[config.mk]
export PLATFORM = ihp-sg13g2
export DESIGN_NAME = spwm_carrier_sequencer
export DESIGN_NICKNAME = d
export VERILOG_FILES = /design/src/rtl/spwm_pkg.sv /design/src/rtl/spwm_prescaler.sv /design/src/rtl/spwm_carrier_sequencer.sv
export SDC_FILE = /design/constraint.sdc
export NUM_CORES = 1
export LEC_CHECK = 0
export ABC_CLOCK_PERIOD_IN_PS = 1700
export BUFFER_PORTS_ARGS = -buffer_cell sg13g2_buf_4
export CAP_MARGIN = 20
export CORE_AREA = 17 17 86 116
export DETAILED_ROUTE_END_ITERATION = 7
export DIE_AREA = 0 0 103 133
export GPL_ROUTABILITY_DRIVEN = 0
export PLACE_DENSITY = 0.76
export SLEW_MARGIN = 10
export SYNTH_ARGS = -nofsm -noshare
export SYNTH_HDL_FRONTEND = slang
export SYNTH_HIERARCHICAL = 1
export SYNTH_SLANG_ARGS = --single-unit
[constraint.sdc]
create_clock -name clk -period 1.7 [get_ports clk]
set_clock_uncertainty 0.1 [all_clocks]
set_input_delay 0.34 -clock clk [delete_from_list [all_inputs] [get_ports clk]]
set_output_delay 0.34 -clock clk [all_outputs]
set_load 0.1 [all_outputs]
[src/rtl/spwm_pkg.sv]
// Shared definitions for the SPWM modulator: sequencer state encoding and the
// carrier/sine-table defaults used by both the carrier counter and the sequencer.
package spwm_pkg;

  typedef enum logic [1:0] {
    ST_IDLE = 2'd0,
    ST_ARM  = 2'd1,
    ST_RUN  = 2'd2
  } state_t;

  localparam int CNT_MAX  = 41;
  localparam int CNT_W    = 6;
  localparam int SINE_LEN = 64;

endpackage

[src/rtl/spwm_prescaler.sv]
// Terminal-count clock divider: emits a registered one-clock tick every ratio+1
// enabled cycles. The ratio is captured on clear, so later input changes are ignored.
module spwm_prescaler #(
  parameter int PRESCALE_W = 8
) (
  input  logic                  clk,
  input  logic                  rst,
  input  logic                  clear,
  input  logic                  en,
  input  logic [PRESCALE_W-1:0] ratio,
  output logic                  tick
);

  logic [PRESCALE_W-1:0] ratio_q;
  logic [PRESCALE_W-1:0] cnt;
  logic [PRESCALE_W-1:0] cnt_nxt;

  always_comb begin
    cnt_nxt = (cnt == ratio_q) ? '0 : cnt + 1'b1;
  end

  // tick is registered one step ahead so it is high in the cycle cnt sits at the terminal value
  always_ff @(posedge clk or posedge rst) begin
    if (rst) begin
      ratio_q <= '0;
      cnt     <= '0;
      tick    <= 1'b0;
    end else if (clear) begin
      ratio_q <= ratio;
      cnt     <= '0;
      tick    <= (ratio == '0);
    end else if (en) begin
      cnt     <= cnt_nxt;
      tick    <= (cnt_nxt == ratio_q);
    end else begin
      tick    <= 1'b0;
    end
  end

endmodule

[src/rtl/spwm_carrier_sequencer.sv]
// Sequences the SPWM triangle-carrier counter: start/stop FSM, carrier direction,
// reference sample strobes and the sine-table index, with stops landing on a valley.
module spwm_carrier_sequencer
  import spwm_pkg::*;
#(
  parameter int PRESCALE_W = 8,
  parameter int IDX_W      = 6,
  parameter int SINE_LEN   = spwm_pkg::SINE_LEN
) (
  input  logic                  clk,
  input  logic                  rst,
  input  logic                  start,
  input  logic                  stop,
  input  logic [PRESCALE_W-1:0] prescale,
  input  logic                  carryUp,
  input  logic                  carryDown,
  output logic                  cnt_e,
  output logic                  cnt_updown,
  output logic                  cnt_rst_syn,
  output logic [IDX_W-1:0]      sine_idx,
  output logic                  half_cycle,
  output logic                  sample,
  output logic                  busy,
  output logic                  done
);

  state_t state;
  logic   stop_pending;
  logic   stop_now;
  logic   idx_last;

  assign stop_now = (state == ST_RUN) && carryDown && stop_pending;
  assign idx_last = (sine_idx == IDX_W'(SINE_LEN - 1));

  // The final valley step of a stop must not be followed by another tick
  spwm_prescaler #(
    .PRESCALE_W(PRESCALE_W)
  ) u_prescaler (
    .clk  (clk),
    .rst  (rst),
    .clear(state == ST_ARM),
    .en   ((state == ST_RUN) && !stop_now),
    .ratio(prescale),
    .tick (cnt_e)
  );

  always_ff @(posedge clk or posedge rst) begin
    if (rst) begin
      state        <= ST_IDLE;
      cnt_updown   <= 1'b1;
      cnt_rst_syn  <= 1'b1;
      sine_idx     <= '0;
      half_cycle   <= 1'b0;
      sample       <= 1'b0;
      busy         <= 1'b0;
      done         <= 1'b0;
      stop_pending <= 1'b0;
    end else begin
      sample <= 1'b0;
      done   <= 1'b0;
      case (state)
        ST_IDLE: begin
          cnt_rst_syn <= 1'b1;
          if (start) begin
            state      <= ST_ARM;
            busy       <= 1'b1;
            sine_idx   <= '0;
            half_cycle <= 1'b0;
            cnt_updown <= 1'b1;
          end
        end
        ST_ARM: begin
          if (stop) stop_pending <= 1'b1;
          state       <= ST_RUN;
          cnt_rst_syn <= 1'b0;
        end
        ST_RUN: begin
          if (stop) stop_pending <= 1'b1;
          // carryDown takes priority should both flags ever arrive together
          if (carryDown) begin
            cnt_updown <= 1'b1;
            sample     <= 1'b1;
            if (stop_pending) begin
              state        <= ST_IDLE;
              done         <= 1'b1;
              busy         <= 1'b0;
              cnt_rst_syn  <= 1'b1;
              stop_pending <= 1'b0;
            end else if (idx_last) begin
              sine_idx   <= '0;
              half_cycle <= ~half_cycle;
            end else begin
              sine_idx   <= sine_idx + 1'b1;
            end
          end else if (carryUp) begin
            cnt_updown <= 1'b0;
            sample     <= 1'b1;
          end
        end
        default: state <= ST_IDLE;
      endcase
    end
  end

  carry_exclusive: assert property (@(posedge clk) disable iff (rst) !(carryUp && carryDown))
    else $error("carryUp and carryDown asserted together");

endmodule
==> results of run 1 <==
[tightest hold or removal path, delay by kind of cell]
kind                   cells  cell delay, ps
buffers and inverters      1              60
AOI/OAI and AO/OA          1              40
and+or+nand+nor            1              40
[sequential cells by signal, indices dropped and copies added, names as in the netlist]
signal and cells:
state 2, sample 1, u_prescaler/ratio_q 8, stop_pending 1
u_prescaler/cnt 8, half_cycle 1, done 1, u_prescaler/tick 1
cnt_rst_syn 1, busy 1, cnt_updown 1, sine_idx 6
[metal layers]
| layer | global-route usage, % | routed length [um] |
|---|---|---|
| Metal5 | 0 | 9 |
| Metal3 | 8.80 | 2290 |
| Metal2 | 19.8 | 3610 |
| Metal4 | 0 | 302 |
[path summary, 6_finish.rpt]
check	cells after the start	endpoint	slack [ps]	start
max	7	u_prescaler/tick	200	u_prescaler/cnt[1]
min	3	u_prescaler/ratio_q[6]	190	prescale[6]
max reg2reg	7	u_prescaler/tick	200	u_prescaler/cnt[1]
min reg2reg	2	busy	210	busy
max in group asynchronous	3	cnt_rst_syn	910	rst
min in group asynchronous	2	u_prescaler/tick	320	rst
[Yosys cell counts]
cell | instances | area share (%)
a21o_1 | 4 | 1.5
buf_1 | 2 | 0.42
inv_2 | 1 | 0.21
nor2_1 | 20 | 4.2
xnor2_1 | 6 | 2.5
nor4_1 | 3 | 0.94
and2_1 | 5 | 1.3
nor2_2 | 1 | 0.31
nand2b_1 | 8 | 2.1
nor2b_1 | 2 | 0.52
xor2_1 | 9 | 3.7
buf_8 | 5 | 3.4
a221oi_1 | 5 | 2.1
a21oi_1 | 7 | 1.8
nand2_1 | 16 | 3.3
nand3_1 | 8 | 2.1
and4_1 | 2 | 0.83
nor2b_2 | 2 | 0.73
nand2_2 | 1 | 0.31
dfrbpq_1 | 32 | 45
nand4_1 | 6 | 1.9
nor3_1 | 6 | 1.6
buf_2 | 2 | 0.52
and3_1 | 2 | 0.73
or3_1 | 1 | 0.36
buf_4 | 1 | 0.42
nor4_2 | 1 | 0.62
mux2_1 | 6 | 3.1
o21ai_1 | 21 | 5.5
a22oi_1 | 10 | 3.1
nand3b_1 | 2 | 0.73
or2_1 | 2 | 0.52
or4_1 | 3 | 1.2
inv_1 | 16 | 2.5
[through the flow]
step / std cells / util [%]
3_5_place_dp: 251 / 59.0
5_1_grt: 260 / 61.0
6_report: 260 / 61.0
4_1_cts: 260 / 61.0
2_1_floorplan: 218 / -
3_3_place_gp: 251 / 59.0
[final cells by class]
type,instances,area (um^2)
repair buffers,43,506
flip-flops and latches,32,1570
clock buffers,9,131
inverters,17,94.3
fillers,360,2530
multi-input cells,159,1660
[where the power goes]
part           switching, uW  internal (uW)
sequential               151           1310
combinational            562            357
clock                    175            193
total                    888           1860
[kinds of logic after synthesis]
logic type             synth area share [%]
buffers and inverters                  7.44
XOR/XNOR                               6.25
multiplexers                           3.12
flip-flops                             45.0
AND/OR/NAND/NOR                        24.3
AO/OA/AOI/OAI                          13.9
==> flow_summary.json, run 1 <==
{
  "status": "finished clean",
  "track_usage_pct": 6.78,
  "start_util_pct": 53.7,
  "post-place-ws_ps": 230,
  "layout_common_cells": "35 x buf_4, 32 x dfrbpq_1, 21 x o21ai_1",
  "end_kind": "flip-flop",
  "dieHeight_um": 133,
  "fmax_ghz": 0.667,
  "holdWs_ps": 190,
  "hold_buffers": 0,
  "route.detailed.vias_per_inst": 6.49,
  "num_antenna_cells": 0,
  "die_area_mm2": 0.0137,
  "cts_tree": "built",
  "cts_resized": 0,
  "ys_seq_elements": 32,
  "layout_commonest_cell": "buf_4",
  "crit_slowest_cell": "nand4_1",
  "fin_tns_setup_ps": 0,
  "layout_setup_ws_ps": 202,
  "dr.pass1.iters": 4,
  "syn_area_mm2": 0.00349,
  "finalNetCount": 276,
  "port_buffers": 26,
  "worst-path-max-fanout": 7,
  "antenna_left": 0,
  "synth-seq-area-share_pct": 45.0,
  "vias": 1687,
  "cts_buffers": 9,
  "dpl.hpwl_mm": 4.84,
  "drtIter0Drc": 173,
  "worst_pin_slew_ps": 285,
  "yosysUniqueCellTypes": 34,
  "grt_pass1_wl_mm": 10.0,
  "cts-root-buf": "buf_4",
  "die_x_um": 103,
  "crit_path_start_kind": "flip-flop",
  "hold_viol": 0,
  "area_growth_pct": 13.5,
  "drv_fanout": 0,
  "setup_viol": 0,
  "finalInstanceArea_mm2": 0.00396,
  "worstPathArrival_ps": 1480,
  "clock_sinks": 32,
  "irDropWorstVdd_v": 0.00494,
  "grt_max_degree": 9,
  "required_ps": 1680,
  "slowest_delay_ps": 300,
  "drv_cap": 0,
  "clk_pin_slew_worst_paths_ps": 40,
  "holdCritPathClass": "in -> reg",
  "h-tree-depth": 3,
  "netlist_instances": 218,
  "finalCritPeriodShare_pct": 88.1,
  "grt_pass1_vias": 1628,
  "power_density_mw_per_mm2": 695,
  "ios": 27,
  "wirelength_mm": 6.21,
  "syn_avg_cell_area_um2": 16.0,
  "cts_max_path_buffers": 2,
  "path_buf_inv": 1,
  "rsz0062_at_grt": "no",
  "p_leak_uw": 0.177,
  "insertion_delay_ps": 220,
  "finalMaxSlewViolations": 0,
  "wl_per_cell_um": 23.9,
  "maxSlewHeadroom_pct": 88.6,
  "critical_path.most_common_cell": "a221oi_1",
  "crit_chain": "nand4_1, buf_2, nor3_1, a221oi_1, o21ai_1, nand3_1, a221oi_1",
  "critPathKind": "reg -> reg",
  "num_rows": 25,
  "dpl_cell_area_mm2": 0.00383,
  "yosys_warnings": 4,
  "final.min_clock_period_ps": 1500,
  "drive_above_1_share_pct": 16.9,
  "synth_fp_nets": 232,
  "power_uw": 2750,
  "grt_antenna_before_repair": 0,
  "grt-ovfl-total": 0,
  "cts_setup_buffers": 0,
  "tapCellCount": 0,
  "design.core.area_mm2": 0.00649,
  "drc": 0,
  "cp_top_family": "simple AND/OR/NAND/NOR gates"
}
Note: power is estimated with default switching activity, not from simulation.
==> inputs of run 2 (changes only) <==
--- a/config.mk
+++ b/config.mk
@@ -5,14 +5,14 @@
 export SDC_FILE = /design/constraint.sdc
 export NUM_CORES = 1
 export LEC_CHECK = 0
-export ABC_CLOCK_PERIOD_IN_PS = 1700
+export ABC_CLOCK_PERIOD_IN_PS = 1300
 export BUFFER_PORTS_ARGS = -buffer_cell sg13g2_buf_4
 export CAP_MARGIN = 20
-export CORE_AREA = 17 17 86 116
+export CORE_AREA = 17 17 88 118
 export DETAILED_ROUTE_END_ITERATION = 7
-export DIE_AREA = 0 0 103 133
+export DIE_AREA = 0 0 105 135
 export GPL_ROUTABILITY_DRIVEN = 0
-export PLACE_DENSITY = 0.76
+export PLACE_DENSITY = 0.75
 export SLEW_MARGIN = 10
 export SYNTH_ARGS = -nofsm -noshare
 export SYNTH_HDL_FRONTEND = slang
==> constraint.sdc (replaced) <==
create_clock -name clk -period 1.3 [get_ports clk]
set_clock_uncertainty 0.1 [all_clocks]
set_input_delay 0.26 -clock clk [delete_from_list [all_inputs] [get_ports clk]]
set_output_delay 0.26 -clock clk [all_outputs]
set_load 0.1 [all_outputs]
==> flow_summary.json, run 2 (synthesis results as in run 1) <==
{
  "status": "complete, but fails checks",
  "violations": "setup timing",
  "worstPathArrival_ps": 1320,
  "drv_cap": 0,
  "num_rows": 26,
  "track_usage_pct": 7.28,
  "area_growth_pct": 22.9,
  "grt_max_degree": 9,
  "cts_max_path_buffers": 2,
  "wirelength_mm": 6.74,
  "finalInstanceArea_mm2": 0.00428,
  "critical_path.most_common_cell": "a221oi_1",
  "port_buffers": 26,
  "die_x_um": 105,
  "rsz0062_at_grt": "yes",
  "final.min_clock_period_ps": 1330,
  "vias": 1801,
  "end_kind": "flip-flop",
  "layout_setup_ws_ps": -31.4,
  "grt_pass1_vias": 1759,
  "hold_buffers": 0,
  "power_density_mw_per_mm2": 905,
  "worst-path-max-fanout": 5,
  "insertion_delay_ps": 220,
  "cts_buffers": 9,
  "start_util_pct": 50.3,
  "route.detailed.vias_per_inst": 6.08,
  "drtIter0Drc": 144,
  "required_ps": 1290,
  "fmax_ghz": 0.751,
  "clk_pin_slew_worst_paths_ps": 40,
  "die_area_mm2": 0.0142,
  "irDropWorstVdd_v": 0.0106,
  "hold_viol": 0,
  "design.core.area_mm2": 0.00693,
  "finalMaxSlewViolations": 0,
  "reg.largest.list": "u_prescaler/cnt: 8 flops, u_prescaler/ratio_q: 8 flops, sine_idx: 6 flops",
  "grt_antenna_before_repair": 0,
  "grt-ovfl-total": 0,
  "setup_viol": 2,
  "worst_pin_slew_ps": 259,
  "maxSlewHeadroom_pct": 89.7,
  "dr.pass1.iters": 4,
  "slowest_delay_ps": 240,
  "drc": 0,
  "tapCellCount": 0,
  "dpl_cell_area_mm2": 0.00404,
  "holdCritPathClass": "in -> reg",
  "drv_fanout": 0,
  "h-tree-depth": 3,
  "layout_common_cells": "42 x buf_1, 36 x buf_4, 23 x dfrbpq_1",
  "grt_pass1_wl_mm": 10.9,
  "finalNetCount": 305,
  "ios": 27,
  "dpl.hpwl_mm": 5.22,
  "p_leak_uw": 0.190,
  "power_uw": 3880,
  "dieHeight_um": 135,
  "wl_per_cell_um": 22.8,
  "crit_path_start_kind": "flip-flop",
  "critPathKind": "reg -> reg",
  "layout_commonest_cell": "buf_1",
  "clock_sinks": 32,
  "drive_above_1_share_pct": 22.3,
  "antenna_left": 0,
  "cts_tree": "built",
  "num_antenna_cells": 0,
  "crit_slowest_cell": "nor4_2",
  "cts-root-buf": "buf_4",
  "finalCritPeriodShare_pct": 102,
  "crit_chain": "xor2_1, nor4_2, and2_2, buf_8, o21ai_1, a221oi_1, a221oi_1"
}
[run 2: layer usage]
layer,global-route usage (%),wire length (um),vias to the layer above
Metal5,0,0,-
Metal4,0.138,333,0
Metal3,8.92,2380,49
Metal2,21.8,4030,812
Metal1,-,-,940
[run 2: cell type report]
class	count	area, um^2
clock buffer	16	181
fill	368	2650
inverter	17	94.3
sequential	32	1580
multi-input combinational	159	1670
timing repair buffer	72	751
[run 2: path summary, 6_finish.rpt]
check,from,endpoint,slack (ps),depth (start not counted)
min in group asynchronous,rst,u_prescaler/ratio_q[2],160,2
max in group asynchronous,rst,stop_pending,580,3
max,u_prescaler/cnt[1],u_prescaler/tick,-30,7
max reg2reg,u_prescaler/cnt[1],u_prescaler/tick,-30,7
min reg2reg,busy,busy,200,2
min,prescale[6],u_prescaler/ratio_q[6],100,3
[run 2: report_power, final]
part	total [uW]	switching, uW	internal (uW)
Clock	561	248	313
Sequential	1870	141	1730
Combinational	1450	875	571
[run 2: repair_timing]
item,CTS,global route
resized for setup,10,5
pin swaps,6,5
setup buffers,2,0
endpoints found under the setup margin,5,7
[run 2: through the flow]
stage               instances  setup TNS (ps)  setup slack (ps)  utilization, %  hold slack [ps]
global placement          278           -65.4             -25.7            58.3              195
global route              296            -360              -118            61.7             88.6
floorplan                 218               0              6.67               -              186
finish                    296           -31.9             -31.4            61.7              103
CTS                       296           -18.8             -18.8            61.6             95.2
detailed placement        278           -59.6             -24.1            58.3              198
[run 2: critical path, delay by kind of cell, from the launching register on]
kind	cells	cell delay (ps)
flops	1	200
xor+xnor	1	110
simple gates	2	430
buf+inv	1	80
compound gates	3	280
==> inputs of run 3 (changes only) <==
--- a/config.mk
+++ b/config.mk
@@ -5,14 +5,14 @@
 export SDC_FILE = /design/constraint.sdc
 export NUM_CORES = 1
 export LEC_CHECK = 0
-export ABC_CLOCK_PERIOD_IN_PS = 1300
+export ABC_CLOCK_PERIOD_IN_PS = 1400
 export BUFFER_PORTS_ARGS = -buffer_cell sg13g2_buf_4
 export CAP_MARGIN = 20
-export CORE_AREA = 17 17 88 118
+export CORE_AREA = 17 17 86 116
 export DETAILED_ROUTE_END_ITERATION = 7
-export DIE_AREA = 0 0 105 135
+export DIE_AREA = 0 0 103 133
 export GPL_ROUTABILITY_DRIVEN = 0
-export PLACE_DENSITY = 0.75
+export PLACE_DENSITY = 0.76
 export SLEW_MARGIN = 10
 export SYNTH_ARGS = -nofsm -noshare
 export SYNTH_HDL_FRONTEND = slang
==> constraint.sdc (replaced) <==
create_clock -name clk -period 1.4 [get_ports clk]
set_clock_uncertainty 0.1 [all_clocks]
set_input_delay 0.28 -clock clk [delete_from_list [all_inputs] [get_ports clk]]
set_output_delay 0.28 -clock clk [all_outputs]
set_load 0.1 [all_outputs]
==> flow_summary.json, run 3 (synthesis results as in run 1) <==
{
  "setup_viol": 0,
  "clock_sinks": 32,
  "r2r_setup_slack_ps": 80,
  "required_ps": 1390,
  "start_util_pct": 53.7,
  "wl_per_cell_um": 23.5,
  "hold_buffers": 0,
  "fin_tns_setup_ps": 0,
  "grt_pass1_vias": 1705,
  "hold_viol": 0,
  "antenna_left": 0,
  "vias": 1829,
  "p_leak_uw": 0.160,
  "drive_above_1_share_pct": 19.6,
  "design.core.area_mm2": 0.00649,
  "drv_cap": 0,
  "grt_antenna_before_repair": 0,
  "metal4_usage_pct": 0,
  "dieHeight_um": 133,
  "h-tree-depth": 3,
  "ios": 27,
  "die_area_mm2": 0.0137,
  "drtIter0Drc": 195,
  "grt_max_degree": 9,
  "finalMaxSlewViolations": 0,
  "wirelength_mm": 6.70,
  "finalInstanceArea_mm2": 0.00421,
  "final.min_clock_period_ps": 1320,
  "worst-path-max-fanout": 4,
  "irDropWorstVdd_v": 0.00529,
  "cts-root-buf": "buf_4",
  "worst_pin_slew_ps": 252,
  "final_util_pct": 64.9,
  "crit_path_start_kind": "flip-flop",
  "grt_most_used_layer": "Metal2",
  "port_buffers": 26,
  "tapCellCount": 0,
  "die_x_um": 103,
  "cts_buffers": 9,
  "cts_tree": "built",
  "power_density_mw_per_mm2": 840,
  "num_antenna_cells": 0,
  "clk_pin_slew_worst_paths_ps": 40,
  "maxSlewHeadroom_pct": 90.0,
  "status": "finished clean",
  "fmax_ghz": 0.757,
  "num_rows": 25,
  "power_uw": 3540,
  "layout_common_cells": "36 x buf_4, 36 x buf_1, 25 x dfrbpq_1",
  "cts_max_path_buffers": 2,
  "insertion_delay_ps": 230,
  "dpl_cell_area_mm2": 0.00398,
  "grt-ovfl-total": 0,
  "instances_no_fill": 285,
  "critPathKind": "reg -> reg",
  "dp.cells": 272,
  "grt_use_metal3_pct": 8.54,
  "finalCritPeriodShare_pct": 94.4,
  "holdCritPathClass": "in -> reg",
  "track_usage_pct": 7.27,
  "finalNetCount": 301,
  "nFillCells": 362,
  "dpl.hpwl_mm": 5.28,
  "grt_pass1_wl_mm": 10.8,
  "drc": 0,
  "route.detailed.vias_per_inst": 6.42,
  "reg.largest.list": "u_prescaler/cnt: 8 flops, u_prescaler/ratio_q: 8 flops, sine_idx: 6 flops",
  "end_kind": "flip-flop",
  "dr.pass1.iters": 4,
  "area_growth_pct": 20.8,
  "rsz0062_at_grt": "yes",
  "worstPathArrival_ps": 1310,
  "drv_fanout": 0,
  "metal2_usage_pct": 22.5
}
-- run 3: final cells by class --
type	instances	area (um^2)	share of cell area [%]
sequential	32	1580	37.5
multi-input combinational	159	1660	39.5
inverter	17	94.3	2.24
timing repair buffer	68	742	17.6
clock buffer	9	131	3.10
-- run 3: per-stage QoR --
stage / setup WS, ps / hold WS, ps
floorplan: 77.7 / 186
global placement: 39.2 / 194
detailed placement: 5.98 / 196
CTS: 13.5 / 121
global route: -9.57 / 113
finish: 78.3 / 131
-- run 3: worst paths after layout --
path	start	end	cells past startpoint
max in group asynchronous	rst	u_prescaler/ratio_q[4]	3
setup / recovery	u_prescaler/ratio_q[2]	u_prescaler/tick	6
min in group asynchronous	rst	u_prescaler/cnt[0]	2
hold / removal	prescale[7]	u_prescaler/ratio_q[7]	3
hold reg to reg	busy	busy	2
setup reg to reg	u_prescaler/ratio_q[2]	u_prescaler/tick	6
-- run 3: worst max-delay path, cell delays in order, from the launching register on --
cell and delay [ps]:
dfrbpq_2 200, xor2_1 120, nor4_2 230, nand2_2 80, a221oi_1 150, nand4_1 140
a221oi_1 160
-- run 3: power breakdown --
part / total (uW) / internal (uW) / switching (uW)
registers: 1750 / 1600 / 147
clock network: 443 / 234 / 209
logic: 1340 / 554 / 788
-- run 3: per-layer routing --
layer	routed length, um	vias to the layer above
Metal1	-	928
Metal5	16	-
Metal4	355	4
Metal2	3910	818
Metal3	2420	79
-- run 3: what timing repair did --
action | 4_1_cts | 5_1_grt
endpoints found under the setup margin | 1 | 5
pin swaps | 0 | 10
resized for setup | 1 | 15
setup buffers | 0 | 4
gates cloned | 0 | 0
